### config.mk
export PLATFORM = ihp-sg13g2
export DESIGN_NAME = tmr_scrub_ctrl
export DESIGN_NICKNAME = d
export VERILOG_FILES = /design/src/rtl/tmr_scrub_ctrl.sv
export SDC_FILE = /design/constraint.sdc
export NUM_CORES = 1
export LEC_CHECK = 0
export ABC_CLOCK_PERIOD_IN_PS = 1400
export BUFFER_PORTS_ARGS = -buffer_cell sg13g2_buf_2
export CORE_ASPECT_RATIO = 1.25
export CORE_MARGIN = 20
export CORE_UTILIZATION = 50
export CTS_CLUSTER_DIAMETER = 120
export DETAILED_ROUTE_END_ITERATION = 6
export PLACE_DENSITY = 0.76
export SKIP_LAST_GASP = 1
export SYNTH_ARGS = -nofsm -noshare
export SYNTH_HDL_FRONTEND = slang
export SYNTH_SLANG_ARGS = --single-unit
export TNS_END_PERCENT = 1
### constraint.sdc
create_clock -name clk -period 1.4 [get_ports clk]
set_input_delay 0.21 -clock clk [delete_from_list [all_inputs] [get_ports clk]]
set_output_delay 0.21 -clock clk [all_outputs]
set_load 0.005 [all_outputs]
### src/rtl/tmr_scrub_ctrl.sv
// Scrub controller for a triple-redundant register: votes the replicas, confirms a
// disagreement, rewrites the faulty replica(s) during a sequencer grant and verifies.
module tmr_scrub_ctrl #(
   parameter int WIDTH          = 4,
   parameter int CNT_W          = 8,
   parameter int CONFIRM_CYCLES = 1,
   parameter int MAX_RETRY      = 2
) (
   input  logic             clk,
   input  logic             rst,
   input  logic             scrub_en,
   input  logic [WIDTH-1:0] r0_q,
   input  logic [WIDTH-1:0] r1_q,
   input  logic [WIDTH-1:0] r2_q,
   input  logic             user_idle,
   input  logic             clr_stats,
   output logic [WIDTH-1:0] voted_q,
   output logic             busy,
   output logic             repair_we,
   output logic [2:0]       repair_sel,
   output logic [WIDTH-1:0] repair_data,
   output logic [CNT_W-1:0] err_cnt,
   output logic             fatal
);

   localparam int CNF_W = (CONFIRM_CYCLES > 1) ? $clog2(CONFIRM_CYCLES) : 1;
   localparam int RTY_W = $clog2(MAX_RETRY + 2);
   localparam logic [CNF_W-1:0] CNF_INIT = CNF_W'(CONFIRM_CYCLES - 1);
   localparam logic [RTY_W-1:0] RTY_MAX  = RTY_W'(MAX_RETRY);

   typedef enum logic [2:0] {
      IDLE,
      CONFIRM,
      WAIT_GNT,
      REPAIR,
      VERIFY
   } state_t;

   state_t           state;
   logic [CNF_W-1:0] cnt;
   logic [RTY_W-1:0] retries;
   logic             eq01, eq02, eq12;
   logic             mismatch;
   logic [2:0]       fault_sel;

   function automatic logic [CNT_W-1:0] sat_inc(input logic [CNT_W-1:0] v);
      return (&v) ? v : v + CNT_W'(1);
   endfunction

   assign eq01     = (r0_q == r1_q);
   assign eq02     = (r0_q == r2_q);
   assign eq12     = (r1_q == r2_q);
   assign mismatch = !(eq01 && eq02 && eq12);
   assign voted_q  = (r0_q & r1_q) | (r0_q & r2_q) | (r1_q & r2_q);

   // Bit i of the select addresses replica i; all-ones means no majority exists.
   always_comb begin
      fault_sel = 3'b000;
      if (eq01 && !eq02)
         fault_sel = 3'b100;
      else if (eq02 && !eq01)
         fault_sel = 3'b010;
      else if (eq12 && !eq01)
         fault_sel = 3'b001;
      else if (!eq01 && !eq02 && !eq12)
         fault_sel = 3'b111;
   end

   always_ff @(posedge clk) begin
      if (rst) begin
         state       <= IDLE;
         cnt         <= '0;
         retries     <= '0;
         busy        <= 1'b0;
         repair_we   <= 1'b0;
         repair_sel  <= '0;
         repair_data <= '0;
         err_cnt     <= '0;
         fatal       <= 1'b0;
      end else begin
         repair_we <= 1'b0;
         case (state)
            IDLE: begin
               if (scrub_en && mismatch) begin
                  state <= CONFIRM;
                  cnt   <= CNF_INIT;
               end
            end
            CONFIRM: begin
               if (!scrub_en || !mismatch) begin
                  state <= IDLE;
               end else if (cnt == '0) begin
                  state      <= WAIT_GNT;
                  busy       <= 1'b1;
                  repair_sel <= fault_sel;
               end else begin
                  cnt <= cnt - CNF_W'(1);
               end
            end
            WAIT_GNT: begin
               if (!scrub_en) begin
                  state   <= IDLE;
                  busy    <= 1'b0;
                  retries <= '0;
               end else if (user_idle) begin
                  state       <= REPAIR;
                  repair_we   <= 1'b1;
                  repair_data <= voted_q;
                  err_cnt     <= sat_inc(err_cnt);
                  if (repair_sel == 3'b111)
                     fatal <= 1'b1;
               end
            end
            REPAIR: begin
               state <= VERIFY;
            end
            VERIFY: begin
               // The write landed at the end of REPAIR, so replicas here show the result.
               if (mismatch && (retries < RTY_MAX)) begin
                  state      <= WAIT_GNT;
                  retries    <= retries + RTY_W'(1);
                  repair_sel <= fault_sel;
               end else begin
                  state   <= IDLE;
                  busy    <= 1'b0;
                  retries <= '0;
                  if (mismatch)
                     fatal <= 1'b1;
               end
            end
            default: begin
               state <= IDLE;
               busy  <= 1'b0;
            end
         endcase
         if (clr_stats) begin
            err_cnt <= '0;
            fatal   <= 1'b0;
         end
      end
   end

endmodule

# After elaboration in Yosys (flattened, before gate mapping)
# Cells that the tools add are included.
# totals
register_bits	24
word_cells	107
input_bits	17
# op_classes
reduce_logical	31
magnitude_cmp	1
eq_ne	20
n_addsub	3
bitwise_logic	9
muxes	34
# ops
operator	count
$mux W3	12
$ne A2 B2 Y1 const B	10
$pmux W3 S5	1
$mux W1	13
$and A4 B4 Y4	3
$eq A4 B4 Y1	3
$logic_and A1 B1 Y1	9
$reduce_and A3 Y1	3
$add A8 B1 Y8 const B	1
$or A4 B4 Y4	2
$reduce_and A4 Y1	2
$reduce_and A8 Y1	1
$eq A3 B2 Y1 const B	2
$eq A3 B3 Y1 const B	2
$mux W2	3
$ne A3 B3 Y1 const B	2
$pmux W3 S2	1
$reduce_and A6 Y1	1
$reduce_bool A2 Y1	3
$logic_not A1 Y1	5
$reduce_and A5 Y1	1
$not A1 Y1	4
$pmux W1 S2	2
$pmux W1 S4	1
10 further kinds	11

# Longest topological paths before layout
# Gate-level depths: netlist of the first run.
# depth
ltp_word	11
depth_mapped	7
ltp_nobuf	5

# Worst setup path after synthesis of the first run
# Ideal clock, no wire load.
# synth_timing
kind	input port to flip-flop
start	input port r0_q[1]
end	register repair_sel[0]
cell_stages	5
arrival_ns	0.925
n_path_buf	0
slack_ns	0.351
setup_time_ns	0.124
path_cell_list	xor2_1 nor4_2 a221oi_1 nand2b_1 a21oi_2
# synth_via
elab_chain_len	11
elab_cells_between_ends	25
# synth_lines
element	line	text
start: declaration	12	input logic [WIDTH-1:0] r0_q,
$eq A4 B4 Y1 (on tied branches)	50, 51	
$logic_not A1 Y1 (on tied branches)	-	
$logic_and A1 B1 Y1 (2 in series)	65	else if (!eq01 && !eq02 && !eq12)
$mux W3	65	
$mux W3	63	else if (eq12 && !eq01)
$mux W3	61	else if (eq02 && !eq01)
$mux W3	59	if (eq01 && !eq02)
$mux W3	92	end else if (cnt == '0) begin
$mux W3	90	if (!scrub_en || !mismatch) begin
$pmux W3 S2	82	case (state)
end signal: assignment	95	repair_sel <= fault_sel;
end signal: assignment	122	repair_sel <= fault_sel;
end: declaration	20	output logic [2:0] repair_sel,
# Parallel ways exist; a longest one is shown, timed or not. The select of a mux whose other input is x is not followed.
# A chain may end at the register's enable or synchronous reset.

# Worst setup path after layout of the first run
# layout_timing
start	register state[2]
end	register fatal
# layout_via
elab_chain_len	3
elab_cells_between_ends	10
# layout_lines
element	line	text
start: declaration	39	state_t state;
start signal: assignment	71	state <= IDLE;
start signal: assignment	85	state <= CONFIRM;
start signal: assignment	91	state <= IDLE;
$eq A3 B2 Y1 / $eq A3 B3 Y1 (equally long branches)	82	
$ne A2 B2 Y1 (no source line) / $reduce_bool A2 Y1 (equally long branches)	-	
$reduce_and A6 Y1 (no source line)	-	
end signal: assignment	79	fatal <= 1'b0;
end signal: assignment	111	fatal <= 1'b1;
end signal: assignment	128	fatal <= 1'b1;
end: declaration	23	output logic fatal
# Parallel ways exist; a longest one is shown, timed or not.

==> metrics, run 1 <==
Setup-failing EPs final=0; CTS Hold Bufs=0; Critical-path top delay cell=dfrbpq_1; Initial Util=52.5%; Tcrit/Tclk final=84.4%; Final nets=248; CP Class=reg -> reg; VDD IR max=4.87 mV; deepest level of the CTS H-tree=2; n_taps=0; Die Span X=103 um; synthesized flop and latch total=23; CTS buffer count=5; commonest non-fill, non-tap cell in the layout=buf_2; Die Y=119 um; CTS root buffer=buf_4; required time of the critical path=1.46 ns; final instance area=3060 um2; Placed Area=2980 um2; CP Buf/Inv Count=1; fin. max-slew vios=0; CTS sink cnt=23; vias in the first global route=1274; max incr delay on CP=0.22 ns; Clk network pwr share=20.7%; Top delay family on crit path=simple AND/OR/NAND/NOR gates; CTS-repair resized insts=0; antenna-violating nets left=0; dpl cells=224; Final min period=1.18 ns; overflow left after global routing=0; Top Ports=39; routed vias/inst=5.58; top_reg_cell synth=dfrbpq_1; Pint=1.09 mW; Detailed Route WL=4.89 mm; number of max-cap violations=0; Power Total=1.29 mW; most frequent cells in the layout=buf_2, nor2_1, dfrbpq_1, tiehi, a21oi_1; first-pass GRT wire length=7.94 mm; largest net degree at the start of global routing=9; CP Capture Type=register; Avg Synthesized Cell Area=15.5 um2; Total GRT Usage=5.97%; final hold violations=0; fraction of layout cells with a size suffix above 1=21.7%; Routed WL per cell=21.3 um; number of setup buffers added after CTS=0; wire length on Metal4=150 um; RSZ-0062 raised after global routing=no; Worst EP arrival=1.24 ns; Post-Synthesis Cell Area=2490 um2; wire length on Metal2=2.82 mm; Syn. warnings=1; Die Area=12300 um2; Core Rows=20; Leak=116 nW; final std cells w/o fill=230; initial antenna violation count=0; Min Hold Slack=0.196 ns; # port buffers=38; crit-path cells=nor2b_1 > nand3_1 > buf_1 > nor3_1 > nor2_1 > a21oi_1; Skew-Pair Late Insertion Delay=0.19 ns; TritonRoute pass-1 iters=4; drt drc=0; number of antenna diodes=0; CTS tree=built; GP Congestion=0.556; outcome=complete, no violations; Area growth syn-to-layout=22.6%; via count=1284; Worst Tran Pin Value=0.358 ns; CTS clk-pin slew, worst paths=0.04 ns; Post-Route Setup TNS=0 ns; DR iter-0 viols=110; CORE AREA=4750 um2; CTS Buffer Depth=2; Worst Setup Start Kind=register; min-delay worst type=in -> reg; Sw Share=16.0%; hpwl dp=4.09 mm; sequential area share after synthesis=45.2%; max-fanout violation count=0; f_max=847 MHz; post-synth cell types=28; routed wl Metal3=1.92 mm; power share of the combinational group=9.2%; switching pwr=0.207 mW; Cells after Synth=161; critical path fanouts, max=6; Max-slew headroom=85.7%; Reg power frac=70.1%; clk_skew=0.00292 ns; PD cells=423 nW/um2
==> final cells by class <==
type	count	area, um2
clock inverters	1	5.44
tie cells	23	167
multi-input cells	124	1240
fillers	261	1690
repair buffers	46	403
inverters	8	43.5
flip-flops and latches	23	1130
clock buffers	5	72.6
==> cells in the mapped netlist (all sizes together) (2+ instances only) <==
master   n  share of area, %
dfrbpq  23                45
nand4    2              0.87
nor3     8               3.5
nor2    25               7.3
nand3    6               2.2
xnor2    5               2.9
nor2b    2              0.87
xor2    12               7.0
o21ai    4               1.5
nand2b   6               2.2
inv      8               1.7
a21oi   23               8.6
nor4     6               3.9
nand2   16               4.7
or2      3               1.1
buf      5               3.1
and3     2               1.0
==> per-layer routing <==
layer   GRT usage (%)  share of wire, %  vias to the layer above
Metal4              0               3.1                        0
Metal3           8.02                39                       37
Metal5              0                 0                        -
Metal1              -                 -                      678
Metal2           17.2                58                      569
==> final timing paths <==
check	from	depth (start not counted)	slack (ns)	to
setup / recovery	state[2]$_SDFFE_PP0P_	6	0.22	fatal$_SDFFE_PP0P_
hold / removal	rst	2	0.20	repair_sel[0]$_SDFFE_PP0P_
setup reg to reg	state[2]$_SDFFE_PP0P_	6	0.22	fatal$_SDFFE_PP0P_
hold reg to reg	repair_data[0]$_SDFFE_PP0P_	2	0.30	repair_data[0]$_SDFFE_PP0P_
==> power groups by stage <==
stage | clock network (mW) | logic [mW] | registers, mW
finish | 0.268 | 0.119 | 0.906
global route | 0.307 | 0.133 | 0.905
CTS | 0.279 | 0.118 | 0.906
detailed placement | 0 | 0.117 | 0.917
global placement | 0 | 0.112 | 0.917
floorplan | 0 | 0.0704 | 0.916
==> per-stage QoR <==
stage | utilization, % | setup slack [ns]
2_1_floorplan | - | 0.351
3_3_place_gp | 62.7 | 0.189
3_5_place_dp | 62.7 | 0.145
4_1_cts | 64.4 | 0.215
5_1_grt | 64.4 | 0.0872
6_report | 64.4 | 0.219
==> kinds of logic after synthesis <==
logic type / Yosys count / share of synthesized area, %
compound gates: 29 / 11.1
other cells: 1 / 0.291
flops: 23 / 45.2
xor+xnor: 17 / 9.89
buf+inv: 13 / 4.80
mux: 1 / 0.727
simple gates: 77 / 28.1
==> state kept, by name, indices dropped and copies added (netlist names) <==
name         cells
busy             1
err_cnt          8
fatal            1
repair_data      4
repair_sel       3
repair_we        1
retries          2
state            3
Power figures use the tool's default switching activity.
==> run 2: changes to the inputs <==
Settings changed: ABC_AREA set to 1, ABC_CLOCK_PERIOD_IN_PS 1400 to 1200, CORE_ASPECT_RATIO 1.25 to not set, PLACE_DENSITY 0.76 to 0.77.
Clock period 1.4 ns to 1.2 ns, I/O delays scaled along.
==> run 2 against run 1 <==
Against the previous run: the flow now finishes with violations (setup timing); routed wire length is 5.2% higher; largest power group unchanged; fmax down 1.7%; critical path depth is 4 higher; die area down 2.8%; non-clock buffer count rose by 11; first-iteration DRC count decreased by 36%.
==> metrics, run 2 <==
top-count cell post-synth=nand2_1; routed wl Metal3=2.06 mm; clk_skew=0.00731 ns; Top Registers=err_cnt: 8 flops, repair_data: 4 flops; fin. max-slew vios=0; vias in the first global route=1306; min-delay worst type=in -> reg; Avg Synthesized Cell Area=13.9 um2; Area contributors post-synth=dfrbpq_1, a21oi_1, nand2_1; simple-gate share of the synthesized area=25.0%; Die Span X=109 um; number of antenna diodes=0; Reg with most FFs=err_cnt; Core Rows=17; Max-slew headroom=88.7%; critical path fanouts, max=3; Total GRT Usage=5.98%; multi-input logic area=1120 um2; Detailed Route WL=5.15 mm; CTS clk-pin slew, worst paths=0.07 ns; Seq. cell area=1130 um2; CORE AREA=4410 um2; overflow left after global routing=0; Setup-failing EPs final=1; Area growth syn-to-layout=29.1%; outcome=complete, but fails checks; most frequent cells in the layout=buf_2, inv_1, nand2_1; Skew-Pair Late Insertion Delay=0.20 ns; Routed WL per cell=20.1 um; top_reg_cell synth=dfrbpq_1; Leak=96.1 nW; max reg flops=8; Syn. warnings=1; Die Area=11900 um2; hpwl dp=4.07 mm; drt drc=0; via count=1328; xor/xnor share of the synthesized area=6.05%; Cells after Synth=173; Final nets=274; first-pass GRT wire length=7.89 mm; # fillers=224; GP Congestion=0.541; multiplexer share of the synthesized area=0%; CP Class=reg -> reg; largest family of logic cells by synthesized area=simple AND/OR/NAND/NOR gates; wire length on Metal2=2.88 mm; Top Ports=39; CTS root buffer=buf_2; Placed Area=2930 um2; area fraction in compound gates after synthesis=15.1%; final hold violations=0; CP Capture Type=register; CTS tree=built; Worst EP arrival=1.28 ns; initial antenna violation count=0; area share of the largest cell type after synthesis=47.0%; Worst Setup Start Kind=register; synthesized flop and latch total=23; RSZ-0062 raised after global routing=yes; Min Hold Slack=0.195 ns; TritonRoute pass-1 iters=4; failing checks=setup timing; Synth area leader=dfrbpq_1; CTS sink cnt=23; Synth top cells by count=nand2_1, a21oi_1, inv_1; Worst Tran Pin Value=0.283 ns; commonest non-fill, non-tap cell in the layout=buf_2; CTS buffer count=5; CTS Buffer Depth=2; deepest level of the CTS H-tree=2; Tcrit/Tclk final=100%; antenna-violating nets left=0; required time of the critical path=1.28 ns; PD cells=474 nW/um2; max-fanout violation count=0; wire length on Metal4=208 um; worst setup margin=-0.00116 ns; VDD IR max=6.17 mV; Post-Synthesis Cell Area=2400 um2; number of max-cap violations=0; n_taps=0; routed vias/inst=5.19; # port buffers=38; Final min period=1.20 ns; Initial Util=54.4%; sequential area share after synthesis=47.0%; final instance area=3100 um2; largest net degree at the start of global routing=9; post-synth cell types=23; DR iter-0 viols=70; CTS Hold Bufs=0; Die Y=109 um; fraction of layout cells with a size suffix above 1=22.3%; f_max=833 MHz
run 2: cell types whose count changed after synthesis, moves of 6 or more:
cell / change
inv_1: +17
nand2_1: +11
xor2_1: -11
nor2_1: -8
o21ai_1: +7
nand2b_1: -6
run 2: per-stage QoR:
stage / power, mW / utilization (%) / setup WS [ns] / std cells / TNS (ns)
floorplan: 1.17 / - / 0.0303 / 195 / 0
global placement: 1.24 / 66.5 / 0.0479 / 237 / 0
detailed placement: 1.24 / 66.5 / -0.0403 / 237 / -0.0967
CTS: 1.47 / 68.5 / 0.0231 / 248 / 0
global route: 1.52 / 70.2 / -0.0600 / 256 / -0.224
finish: 1.47 / 70.2 / -0.00116 / 256 / -0.00116
run 2: final cells by class:
class	instances	area share (%)
sequential	23	36.6
multi-input combinational	121	36.1
timing repair buffer	57	15.6
tie	23	5.39
inverter	26	4.63
clock buffer	5	1.46
clock inverter	1	0.176
run 2: report_power, final:
| group | internal [mW] | switching (mW) | total (mW) |
|---|---|---|---|
| Sequential | 1.06 | 0.0111 | 1.07 |
| Combinational | 0.0692 | 0.0910 | 0.160 |
| Clock | 0.0859 | 0.155 | 0.241 |
run 2: final timing paths:
kind	slack, ns	depth (start not counted)	to	startpoint
hold / removal	0.19	4	err_cnt[3]$_SDFFE_PP0P_	clr_stats
setup reg to reg	-0.001	10	err_cnt[5]$_SDFFE_PP0P_	err_cnt[1]$_SDFFE_PP0P_
hold reg to reg	0.29	2	repair_data[2]$_SDFFE_PP0P_	repair_data[2]$_SDFFE_PP0P_
setup / recovery	-0.001	10	err_cnt[5]$_SDFFE_PP0P_	err_cnt[1]$_SDFFE_PP0P_
run 2: cells by family after synthesis:
logic type | Yosys count
compound gates | 39
flops | 23
buf+inv | 28
simple gates | 72
other cells | 1
xor+xnor | 10
run 2: repair_timing:
action	in CTS	in global routing
setup buffers	5	8
pin swaps	1	2
endpoints found under the setup margin	5	11
gates resized for setup	1	6
run 2: critical path, cell delays in order, from the launching register on:
cell,delay [ns]
dfrbpq_2,0.21
nand2_2,0.06
nor2b_2,0.07
nand2_2,0.08
nor2b_2,0.08
nand2_2,0.08
o21ai_1,0.18
buf_1,0.13
buf_1,0.08
nor2_1,0.03
nor3_1,0.06
run 2: layer usage:
metal	share of wire [%]	GRT usage, %	vias up
Metal3	40	8.39	33
Metal1	-	-	718
Metal5	0	0	-
Metal4	4.0	0	0
Metal2	56	16.6	577
